[config.mk]
export PLATFORM = asap7
export DESIGN_NAME = game_controller
export DESIGN_NICKNAME = d
export VERILOG_FILES = /design/src/rtl/game_controller.sv
export SDC_FILE = /design/constraint.sdc
export NUM_CORES = 1
export LEC_CHECK = 0
export BUFFER_PORTS_ARGS = -buffer_cell BUFx2_ASAP7_75t_R
export CORE_AREA = 0.5 0.5 6.5 6.7
export CORNER = TC
export CTS_CLUSTER_DIAMETER = 50
export DETAILED_ROUTE_END_ITERATION = 6
export DIE_AREA = 0 0 7 7.2
export PLACE_DENSITY = 0.61
export SETUP_SLACK_MARGIN = 15.0
export SLEW_MARGIN = 10
export SYNTH_ARGS = -nofsm -noshare
export SYNTH_HDL_FRONTEND = slang
export SYNTH_SLANG_ARGS = --single-unit
[constraint.sdc]
# times in ps, capacitances in fF
create_clock -name clock_i -period 200 [get_ports clock_i]
set_clock_uncertainty 5 [all_clocks]
set_input_delay 20 -clock clock_i [delete_from_list [all_inputs] [get_ports clock_i]]
set_output_delay 20 -clock clock_i [all_outputs]
set_load 2 [all_outputs]
[src/rtl/game_controller.sv]
// Bomb sequencer: arms the countdown, serializes mistake pulses into strikes, declares win/loss.
// Optional STRIKE_SPEEDUP_EN makes the timer speed track the strike count.
module game_controller #(
  parameter int NUM_MODULES = 4,
  parameter int MAX_STRIKES = 3
) (
  input  logic                   clock_i,
  input  logic                   reset_i,
  input  logic                   start_i,
  input  logic [NUM_MODULES-1:0] mistake_i,
  input  logic [NUM_MODULES-1:0] solved_i,
  input  logic                   timer_expired_i,
  output logic                   timer_load_o,
  output logic                   timer_run_o,
  output logic [1:0]             strikes_o,
  output logic                   strike_pulse_o,
  output logic [1:0]             speed_o,
  output logic                   explode_strike_o,
  output logic                   explode_timer_o,
  output logic                   game_won_o,
  output logic [1:0]             state_o
);

  typedef enum logic [1:0] {
    S_IDLE  = 2'd0,
    S_ARMED = 2'd1,
    S_WON   = 2'd2,
    S_LOST  = 2'd3
  } state_t;

  localparam logic [1:0] MAX_STRIKES_L = 2'(MAX_STRIKES);

  state_t                 state_q, state_d;
  logic [1:0]             strikes_q, strikes_d;
  logic [NUM_MODULES-1:0] pending_q, pending_d;
  logic                   timer_load_q, timer_load_d;
  logic                   timer_run_q, timer_run_d;
  logic                   strike_pulse_q, strike_pulse_d;
  logic                   explode_strike_q, explode_strike_d;
  logic                   explode_timer_q, explode_timer_d;
  logic                   game_won_q, game_won_d;

  logic [NUM_MODULES-1:0] live_mistake;
  logic [NUM_MODULES-1:0] req;
  logic [NUM_MODULES-1:0] grant;

  // Mistakes from already-solved modules never count.
  generate
    for (genvar gi = 0; gi < NUM_MODULES; gi++) begin : g_mask
      assign live_mistake[gi] = mistake_i[gi] & ~solved_i[gi];
    end
  endgenerate

  assign req   = pending_q | live_mistake;
  assign grant = req & (~req + NUM_MODULES'(1));

  always_comb begin
    state_d          = state_q;
    strikes_d        = strikes_q;
    pending_d        = pending_q;
    timer_load_d     = 1'b0;
    timer_run_d      = timer_run_q;
    strike_pulse_d   = 1'b0;
    explode_strike_d = explode_strike_q;
    explode_timer_d  = explode_timer_q;
    game_won_d       = game_won_q;

    case (state_q)
      S_IDLE: begin
        strikes_d   = 2'd0;
        pending_d   = '0;
        timer_run_d = 1'b0;
        if (start_i) begin
          state_d      = S_ARMED;
          timer_load_d = 1'b1;
          timer_run_d  = 1'b1;
        end
      end
      S_ARMED: begin
        timer_run_d = 1'b1;
        if (req != '0) begin
          strike_pulse_d = 1'b1;
          pending_d      = req & ~grant;
          if (strikes_q != MAX_STRIKES_L) strikes_d = strikes_q + 2'd1;
        end
        // Loss by timer outranks loss by strikes, which outranks a win.
        if (timer_expired_i) begin
          state_d         = S_LOST;
          explode_timer_d = 1'b1;
          pending_d       = '0;
          timer_run_d     = 1'b0;
        end else if ((req != '0) && (strikes_d == MAX_STRIKES_L)) begin
          state_d          = S_LOST;
          explode_strike_d = 1'b1;
          pending_d        = '0;
          timer_run_d      = 1'b0;
        end else if (&solved_i) begin
          state_d     = S_WON;
          game_won_d  = 1'b1;
          pending_d   = '0;
          timer_run_d = 1'b0;
        end
      end
      default: begin
        if (start_i) begin
          state_d          = S_IDLE;
          strikes_d        = 2'd0;
          pending_d        = '0;
          timer_run_d      = 1'b0;
          explode_strike_d = 1'b0;
          explode_timer_d  = 1'b0;
          game_won_d       = 1'b0;
        end
      end
    endcase
  end

  always_ff @(posedge clock_i) begin
    if (!reset_i) begin
      state_q          <= S_IDLE;
      strikes_q        <= 2'd0;
      pending_q        <= '0;
      timer_load_q     <= 1'b0;
      timer_run_q      <= 1'b0;
      strike_pulse_q   <= 1'b0;
      explode_strike_q <= 1'b0;
      explode_timer_q  <= 1'b0;
      game_won_q       <= 1'b0;
    end else begin
      state_q          <= state_d;
      strikes_q        <= strikes_d;
      pending_q        <= pending_d;
      timer_load_q     <= timer_load_d;
      timer_run_q      <= timer_run_d;
      strike_pulse_q   <= strike_pulse_d;
      explode_strike_q <= explode_strike_d;
      explode_timer_q  <= explode_timer_d;
      game_won_q       <= game_won_d;
    end
  end

`ifdef STRIKE_SPEEDUP_EN
  logic [1:0] speed_q;

  always_ff @(posedge clock_i) begin
    if (!reset_i) speed_q <= 2'd0;
    else          speed_q <= strikes_d;
  end

  assign speed_o = speed_q;
`else
  assign speed_o = 2'd0;
`endif

  assign state_o          = state_q;
  assign strikes_o        = strikes_q;
  assign timer_load_o     = timer_load_q;
  assign timer_run_o      = timer_run_q;
  assign strike_pulse_o   = strike_pulse_q;
  assign explode_strike_o = explode_strike_q;
  assign explode_timer_o  = explode_timer_q;
  assign game_won_o       = game_won_q;

endmodule

Word level (Yosys, flattened, before mapping)
Cells that the tools add are included.

storage, ports and cells
  input port bits = 12
  logic and storage cells = 81
  flip-flop bits (word level) = 14

operators by class
  equal/unequal tests = 11
  reductions and logical operators = 13
  multiplexer cells = 32
  bitwise logic cells = 14
  $add $sub $neg = 2

operator list
  kind                                                 count
  two-way mux 4 bit                                    5
  two-way mux 2 bit                                    8
  inequality test 2 bit, second input constant         7
  two-way mux 1 bit                                    12
  bitwise AND 4 bit                                    2
  inverter 4 bit                                       2
  case mux 1 bit (2 select lines)                      4
  case mux 2 bit (2 select lines)                      2
  case mux 4 bit (2 select lines)                      1
  AND reduction 4 bit                                  2
  AND reduction 2 bit                                  3
  AND reduction 3 bit                                  2
  inequality test 5 bit, second input constant         1
  inverter 1 bit                                       5
  AND reduction 5 bit                                  1
  adder 4 x 1 -> 4 bit, second input constant          1
  bitwise AND 1 bit                                    4
  inequality test 4 bit, second input constant         1
  bitwise OR 4 bit                                     1
  nonzero test 4 bit                                   1
  nonzero test 3 bit                                   1
  adder 2 x 1 -> 2 bit, second input constant          1
  equality test 2 x 1 -> 1 bit, second input constant  1
  equality test 2 bit, second input constant           1
  3 further kinds                                      3

Longest topological paths before layout
Gate-level depths: netlist (run 1).

  depth in word-level cells = 13
  gate-level depth with buffers = 5
  gate-level depth less buffers = 5

Worst setup path after synthesis (run 1)
OpenSTA, ideal clock, no wires.

  path kind = register to register
  start = reg state_q[1], in the netlist state_o[1]
  end = reg pending_q[1]
  setup slack = -21.7 ps
  required time = 174.6 ps
  path buffers = 0
  arrival time = 196.3 ps
  period minus slack after synthesis = 221.7 ps
  stages on the path, launching flop included = 6
  path through = DFFHQNx1 INVx3 OR3x1 NOR2x2 AO32x1 AO32x1

on the way
  word-level cells in the longest chain between the ends = 3
  elaborated cells between the ends (all ways) = 6
  those cells by class = eq/ne (2); mux (1); reduce/logical (3)

ends and longest elaborated chain
  what                                                                          RTL line  RTL
  from (decl)                                                                   33        state_t state_q, state_d;
  from (signal assigned)                                                        130       state_q <= state_d;
  equality test 2 x 1 -> 1 bit or logical NOT 2 bit (tied branches)             68        case (state_q)
  inequality test 5 bit (no source line) or nonzero test 3 bit (tied branches)  n/a
  AND reduction 2 bit (no source line)                                          n/a
  to (signal assigned)                                                          132       pending_q <= pending_d;
  to (decl)                                                                     35        logic [NUM_MODULES-1:0] pending_q, pending_d;

Parallel ways exist; a longest one is shown, timed or not.
A chain may end at the register's enable or synchronous reset.

Worst setup path after layout (run 1)
Ends and elaborated chain as after synthesis.

==> results.cfg, run 1 <==
[finish]
antenna_cells = 0
final_util_pct = 39.8
finalNetCount = 129
area_growth_pct = 38.8
fill_cells = 190
drive_gt1_share_pct = 56.0

[setup_path]
path_delay_family = flip-flops
crit_required_ps = 226
cp.arrival_ps = 229
crit_top_cell = AO32x1
slowest_stage = DFFHQNx1
crit_type = reg2reg
crit_buf_inv = 1
cp-end-kind = register
critPathMaxFanout = 5
path_cells = INVx3, OR3x1, NOR2x2, AO32x1, AO32x1
cp-start-kind = register
critPathMaxStageDelay_ps = 64

[sta]
hold_violations = 0
rsz0062_at_grt = true
maxSlewViolCount = 0
worst_pin_slew_ps = 52.4
maxSlewHeadroom_pct = 83.6
setup_slack_ps = -2.80
setup_violations = 4
fin_crit_sh_pct = 101
holdWs_ps = 6.92
finalCriticalPeriod_ps = 203
max_clock_freq_ghz = 4.93

[power]
seqPwrFrac_pct = 48.6
p_int_uw = 122
switching_share_pct = 28.4
pwr-share-comb_pct = 24.3
p_leak_uw = 0.0128
p_per_area_nw_per_um2 = 12200
vdd_ir_drop_max_uv = 2420
clkPwrFrac_pct = 27.1
power.total_uw = 170
p_switching_uw = 48.3

[synth]
synth-seq-cells = 13
synthDistinctLibCells = 24
yosys.area.top_type = DFFHQNx1
avgSynthCellArea_um2 = 0.120
synth.yosys.warnings = 1
yosysSeqAreaShare_pct = 37.5
synthArstFlopShare_pct = 0
yosys-top-cells-area = DFFHQNx1, OA21x2, AND2x2
synth_area_um2 = 10.1
synth_ff_type = DFFHQNx1
synthCells = 84
yosys.area.top_type_share_pct = 37.5

[drt]
drtAntennaViolNets = 0
m4WireLength_um = 15
totalWireLength_um = 180
drt_iter0_drc = 13
wire_per_inst_um = 1.13
dr_total_vias = 786
wl_m3_um = 83
wl_m2_um = 76
drt_pass1_iterations = 3
route.detailed.drc = 0
vias_per_cell = 4.91

[clocking]
tritoncts = built
worstSkewPairLatency_ps = 42
root_buffer = BUFx2
cts.sinks = 13
cts_made_buffers = 3
h-tree-depth = 1
cts_max_path_buffers = 2
path_clk_slew_ps = 25
post_cts.repair.setup_buffers = 0

[global_routing]
grt_pass1_wl_um = 292
globalRouteOverflowTotal = 0
track_usage_pct = 4.68
grt_max_degree = 14
grt_pass1_vias = 738

[floorplan]
die_height_um = 7.20
num_rows = 22
die-area_um2 = 50.4
io_pins = 24
initial_utilization_pct = 28.6
fp.coreArea_um2 = 35.3
die_x_um = 7

[placed_design]
place_ws_ps = -4.94
dpl.hpwl_um = 146
portBuffers = 21
place_congestion = 0.469

[min_path]
hold_path_class = in2reg

[outcome]
violations = setup timing
status = finished, violations left

[job]
drv_cap = 0
layout by cell type, fill, tap and decap left out:
master / netlist / routed
BUFx2: 3 / 25
INVx1: 16 / 14
DFFHQNx1: 13 / 13
OA21x2: 11 / 11
BUFx3: 0 / 8
AND2x2: 8 / 7
INVx2: 2 / 4
AO32x1: 4 / 4
NOR2x1: 4 / 4
NAND2x1: 4 / 3
AND3x1: 3 / 3
AO21x1: 2 / 2
AOI21x1: 2 / 2
TIELOx1: 1 / 2
INVx3: 1 / 1
AND4x2: 1 / 1
OR3x1: 1 / 1
NOR2x2: 1 / 1
AOI221x1: 1 / 1
AND4x1: 1 / 1
AO31x2: 1 / 1
AND2x4: 0 / 1
NAND2x2: 0 / 1
OA211x2: 1 / 1
AND3x2: 1 / 1
OA221x2: 1 / 1
NOR3x1: 1 / 1
BUFx6f: 0 / 1
worst register-to-register path: stages (launching register included):
cell	delay [ps]
DFFHQNx1	64
INVx3	10
OR3x1	41
NOR2x2	21
AO32x1	27
AO32x1	24
cell type report:
| cell class | count | area, um^2 | area share [%] |
|---|---|---|---|
| multi-input cells | 48 | 5.28 | 37.6 |
| repair buffers | 30 | 2.38 | 16.9 |
| inverters | 19 | 0.919 | 6.55 |
| well taps | 44 | 1.28 | 9.15 |
| tie cells | 2 | 0.0875 | 0.624 |
| clock buffers | 4 | 0.292 | 2.08 |
| flip-flops and latches | 13 | 3.79 | 27.0 |
power by group through the flow:
stage	registers, uW	logic (uW)	clock network, uW
3_5_place_dp	86.0	40.3	0
6_report	82.8	41.4	46.2
3_3_place_gp	86.0	40.1	0
4_1_cts	82.7	41.0	48.0
2_1_floorplan	86.3	26.4	0
5_1_grt	82.9	43.2	49.9
repair_timing:
action                                  in CTS  in global routing
gates resized for setup                      2                  4
hold buffers                                 1                  0
pin swaps                                    7                  5
endpoints found under the setup margin      11                 13
hold endpoints to repair                     1                  0
per-layer routing:
layer	vias up	track usage (%)	share of wire [%]
M7	-	0	0
M6	0	0	0
M5	0	1.36	2.8
M4	12	2.74	8.3
M3	38	9.27	46
M2	399	9.51	42
M1	337	-	-
path summary, 6_finish.rpt:
kind	from	endpoint	slack, ps	depth (start not counted)
max reg2reg	state_o[1]$_SDFFE_PN0P_	pending_q[1]$_SDFFE_PN0P_	-3	5
min	reset_i	state_o[1]$_SDFFE_PN0P_	7	2
min reg2reg	explode_timer_o$_SDFFE_PN0P_	explode_timer_o$_SDFFE_PN0P_	59	2
max	state_o[1]$_SDFFE_PN0P_	pending_q[1]$_SDFFE_PN0P_	-3	5
state kept, by name (all words and copies together), names as in the netlist:
signal and flops:
state_o 2, strikes_o 2, explode_timer_o 1, explode_strike_o 1, game_won_o 1, pending_q 3
timer_load_o 1, strike_pulse_o 1, timer_run_o 1
per-stage QoR:
stage / cell area, um^2 / TNS [ps] / std cells
final: 14.0 / -7.38 / 160
after global routing: 14.0 / -48.4 / 160
after CTS: 13.9 / -9.91 / 160
after detailed placement: 13.4 / -15.9 / 155
after global placement: 13.4 / -6.32 / 155
after floorplan: 10.1 / -96.1 / 85
Yosys cell counts (all sizes together) (2+ instances only):
master	count
BUF	3
AO32	4
NOR2	5
AND2	8
AO21	2
INV	19
AND3	4
AND4	2
AOI21	2
OA21	11
NAND2	4
DFFHQN	13
cell families after synthesis:
| family | share of synthesized area (%) |
|---|---|
| AO/OA/AOI/OAI | 27.6 |
| buffers and inverters | 11.0 |
| flip-flops | 37.5 |
| other | 0.433 |
| AND/OR/NAND/NOR | 23.5 |
No activity file was read; power rests on OpenSTA's default activity.
==> run 2: changes to the inputs <==
- clock period: 200 -> 170 ps (I/O delays scaled with it)
==> results.cfg, run 2 (synthesis results as in run 1) <==
[placed_design]
dpl.hpwl_um = 151
dp_cells = 159
portBuffers = 21
place_ws_ps = -37.3
placed_area_um2 = 13.9
place_congestion = 0.469

[floorplan]
io_pins = 24
fp.coreArea_um2 = 35.3
die-area_um2 = 50.4
num_rows = 22
initial_utilization_pct = 28.6
die_height_um = 7.20
die_x_um = 7

[setup_path]
path_cells = INVx2, AOI221x1, AND3x2, OA21x2, OA221x2
crit_required_ps = 196
cp-start-kind = register
reg2reg_slack_ps = -36
crit_type = reg2reg
r2r-end = strikes_o[0]$_SDFFE_PN0P_
cp.arrival_ps = 232
reg2reg_depth = 5
r2r-start = pending_q[1]$_SDFFE_PN0P_
cp-end-kind = register
critPathMaxStageDelay_ps = 57
critPathMaxFanout = 4
slowest_stage = DFFHQNx1

[min_path]
hold_path_class = in2reg
hp-start = mistake_i[0]
min_delay_path_depth = 3
hold_path_end = pending_q[1]$_SDFFE_PN0P_

[clocking]
cts_made_buffers = 3
path_clk_slew_ps = 25
cts_max_path_buffers = 2
h-tree-depth = 1
cts.sinks = 13
root_buffer = BUFx2
tritoncts = built
worstSkewPairLatency_ps = 42

[finish]
antenna_cells = 0
largest-register = pending_q
most-common-layout-cells = BUFx3, BUFx2, INVx1, DFFHQNx1, OA21x2
ff_latch_area_um2 = 3.79
area_growth_pct = 56.3
finalNonFillerCells = 174
multi_input_area_um2 = 5.34
mostFrequentLayoutCell = BUFx3
fill_cells = 197
design_area_um2 = 15.8
drive_gt1_share_pct = 61.5
largest_reg_flops = 3
finalNetCount = 143

[drt]
wl_m2_um = 78
drtAntennaViolNets = 0
m4WireLength_um = 15
wire_per_inst_um = 1.12
vias_per_cell = 4.99
wl_m3_um = 95
drt_pass1_iterations = 1
dr_total_vias = 868
totalWireLength_um = 195
drt_iter0_drc = 0
route.detailed.drc = 0

[outcome]
violations = setup timing
status = finished, violations left

[sta]
setup_violations = 15
worst_pin_slew_ps = 57.2
rsz0062_at_grt = true
maxSlewHeadroom_pct = 82.1
hold_violations = 0
fin_crit_sh_pct = 121
maxSlewViolCount = 0
setup_slack_ps = -36.2
finalCriticalPeriod_ps = 206
max_clock_freq_ghz = 4.85

[global_routing]
grt_pass1_vias = 824
track_usage_pct = 5.24
grt_max_degree = 14
globalRouteOverflowTotal = 0
grt_pass1_wl_um = 327

[power]
power.total_uw = 211
p_per_area_nw_per_um2 = 13300
p_leak_uw = 0.0167
vdd_ir_drop_max_uv = 4030

[job]
drv_cap = 0
[run 2: changes by cell type in the layout (fill, tap and decap cells not counted), sizes merged]
cell | previous run | this run
BUF | 34 | 48
[run 2: timing repair]
| item | 4_1_cts | 5_1_grt |
|---|---|---|
| hold endpoints to repair | 1 | 0 |
| pin swaps | 9 | 5 |
| setup endpoints to repair | 16 | 21 |
| hold buffers | 1 | 0 |
| setup buffers | 6 | 4 |
| resized for setup | 17 | 6 |
[run 2: area by class of cell]
cell class,count,share of cell area (%)
Inverter,19,6.00
Timing Repair Buffer,44,25.7
Multi-Input combinational cell,48,33.8
Clock buffer,4,1.85
Tie cell,2,0.554
Sequential cell,13,24.0
Tap cell,44,8.13
[run 2: worst max-delay path: cells and delay by family (launching register included)]
kind / cells / cell delay [ps]
AO/OA/AOI/OAI: 3 / 77
flip-flops: 1 / 57
AND/OR/NAND/NOR: 1 / 44
buffers and inverters: 1 / 12
[run 2: worst max path at each step]
stage / startpoint / slack [ps] / end
global route: pending_q[1]$_SDFFE_PN0P_ / -43 / state_o[1]$_SDFFE_PN0P_
floorplan: state_o[1]$_SDFFE_PN0P_ / -51 / pending_q[1]$_SDFFE_PN0P_
CTS: pending_q[1]$_SDFFE_PN0P_ / -36 / strikes_o[0]$_SDFFE_PN0P_
detailed placement: pending_q[1]$_SDFFE_PN0P_ / -37 / pending_q[3]$_SDFFE_PN0P_
finish: pending_q[1]$_SDFFE_PN0P_ / -36 / strikes_o[0]$_SDFFE_PN0P_
global placement: state_o[1]$_SDFFE_PN0P_ / -34 / pending_q[1]$_SDFFE_PN0P_
[run 2: where the power goes]
| part | internal, uW | switching (uW) |
|---|---|---|
| clock | 23.9 | 30.1 |
| sequential | 95.3 | 1.71 |
| combinational | 32.4 | 27.1 |
[run 2: per-stage QoR]
| step | TNS, ps | utilization, % | hold slack (ps) |
|---|---|---|---|
| 2_1_floorplan | -387 | - | 22.4 |
| 3_3_place_gp | -301 | 39.3 | 40.9 |
| 3_5_place_dp | -346 | 39.3 | 40.7 |
| 4_1_cts | -349 | 43.3 | 3.71 |
| 5_1_grt | -463 | 44.8 | 3.52 |
| 6_report | -358 | 44.8 | 4.02 |
[run 2: per-layer routing]
| layer | GRT usage [%] | share of wire, % |
|---|---|---|
| M7 | 0 | 0 |
| M6 | 0 | 0 |
| M5 | 0.816 | 2.6 |
| M4 | 3.32 | 7.7 |
| M3 | 10.9 | 49 |
| M2 | 10.4 | 40 |
==> run 3: changes to the inputs <==
- CORE_AREA: 0.5 0.5 6.5 6.7 -> 0.5 0.5 5.4 5.6
- DIE_AREA: 0 0 7 7.2 -> 0 0 5.9 6.1
- PLACE_DENSITY: 0.61 -> 0.81
==> results.cfg, run 3 (synthesis results as in run 1) <==
[outcome]
status = finished, violations left
violations = setup timing

[placed_design]
dpl.hpwl_um = 148
place_congestion = 0.488
place_ws_ps = -41.8
portBuffers = 21
dp_cells = 151

[finish]
multi_input_area_um2 = 5.34
largest-register = pending_q
finalNetCount = 138
antenna_cells = 0
mostFrequentLayoutCell = BUFx2
ff_latch_area_um2 = 3.79
area_growth_pct = 48.5
drive_gt1_share_pct = 60.8
largest_reg_flops = 3
most-common-layout-cells = BUFx2, BUFx3, DFFHQNx1
finalNonFillerCells = 161
fill_cells = 129

[setup_path]
cp-end-kind = register
crit_required_ps = 196
crit_buf_inv = 2
crit_type = reg2reg
critPathMaxFanout = 6
path_delay_family = compound AO/OA/AOI/OAI gates
cp.arrival_ps = 233
cp-start-kind = register
slowest_stage = DFFHQNx1
critPathMaxStageDelay_ps = 55
path_cells = INVx2, AOI221x1, AO31x2, BUFx3, NAND2x1, OA21x2

[sta]
rsz0062_at_grt = true
setup_violations = 15
max_clock_freq_ghz = 4.82
hold_violations = 0
maxSlewViolCount = 0
fin_crit_sh_pct = 122
setup_slack_ps = -37.4
worst_pin_slew_ps = 61.9
maxSlewHeadroom_pct = 80.7
finalCriticalPeriod_ps = 207

[clocking]
worstSkewPairLatency_ps = 42
tritoncts = built
cts_made_buffers = 3
root_buffer = BUFx2
cts_max_path_buffers = 2
path_clk_slew_ps = 24
h-tree-depth = 1
cts.sinks = 13

[drt]
drt_iter0_drc = 6
vias_per_cell = 5.38
route.detailed.drc = 0
wl_m3_um = 101
routed.top_layer = M5
wire_per_inst_um = 1.21
totalWireLength_um = 195
m4WireLength_um = 13
wl_m2_um = 73
dr_total_vias = 866
drtAntennaViolNets = 0
drt_pass1_iterations = 2

[min_path]
hold_path_class = in2reg

[power]
vdd_ir_drop_max_uv = 5210
p_per_area_nw_per_um2 = 13900
p_leak_uw = 0.0154

[global_routing]
track_usage_pct = 7.05
globalRouteOverflowTotal = 0
grt_pass1_vias = 771
grt_max_degree = 14
grt_pass1_wl_um = 311

[job]
drv_cap = 0

[floorplan]
fp.coreArea_um2 = 23.6
die_x_um = 5.90
die_height_um = 6.10
die-area_um2 = 36.0
io_pins = 24
num_rows = 18
initial_utilization_pct = 42.8
-- run 3: cell types whose count changed in the layout (fill, tap and decap cells not counted) --
cell / previous run / this run
BUFx3: 23 / 18
BUFx2: 18 / 20
INVx1: 13 / 12
INVx3: 2 / 3
BUFx6f: 7 / 5
-- run 3: worst register-to-register path: cells and delay by family, from the launching register on --
kind | cells | stage delay (ps)
flip-flops | 1 | 55
buffers and inverters | 2 | 37
AND/OR/NAND/NOR | 1 | 10
AO/OA/AOI/OAI | 3 | 88
-- run 3: final cells by class --
class                   count  share of cell area, %
multi-input cells          48                   35.6
well taps                  36                   7.00
repair buffers             39                   23.1
tie cells                   2                  0.583
clock buffers               4                   1.94
inverters                  19                   6.51
flip-flops and latches     13                   25.3
-- run 3: power breakdown --
| group | total [uW] | switching (uW) | internal, uW |
|---|---|---|---|
| logic | 57.4 | 27.0 | 30.4 |
| clock network | 53.1 | 29.2 | 23.9 |
| registers | 97.4 | 1.97 | 95.4 |
-- run 3: timing repair --
action / CTS / global route
setup endpoints to repair: 17 / 19
setup buffers: 2 / 4
pin swaps: 5 / 5
endpoints found under the hold margin: 1 / 0
hold buffers: 1 / 0
gates resized for setup: 14 / 8
-- run 3: metal layers --
layer | up-vias | GRT usage (%)
M6 | 0 | 0
M5 | 0 | 1.64
M2 | 446 | 14.8
M3 | 50 | 14.8
M7 | - | 0
M1 | 355 | -
M4 | 15 | 3.20
-- run 3: final timing paths --
kind / startpoint / end / slack, ps / cells after the start
setup / recovery: pending_q[1]$_SDFFE_PN0P_ / state_o[0]$_SDFFE_PN0P_ / -37 / 6
hold / removal: mistake_i[0] / pending_q[1]$_SDFFE_PN0P_ / 5 / 3
setup reg to reg: pending_q[1]$_SDFFE_PN0P_ / state_o[0]$_SDFFE_PN0P_ / -37 / 6
hold reg to reg: explode_timer_o$_SDFFE_PN0P_ / explode_timer_o$_SDFFE_PN0P_ / 58 / 2
-- run 3: stage by stage --
stage	setup TNS (ps)	hold slack, ps	power (uW)	util (%)	cell area [um^2]
floorplan	-387	22.4	133	-	10.1
global placement	-364	40.7	150	57.4	13.6
detailed placement	-401	41.1	151	57.4	13.6
CTS	-386	4.81	204	61.5	14.5
global route	-463	5.18	212	63.5	15.0
finish	-383	4.93	208	63.5	15.0
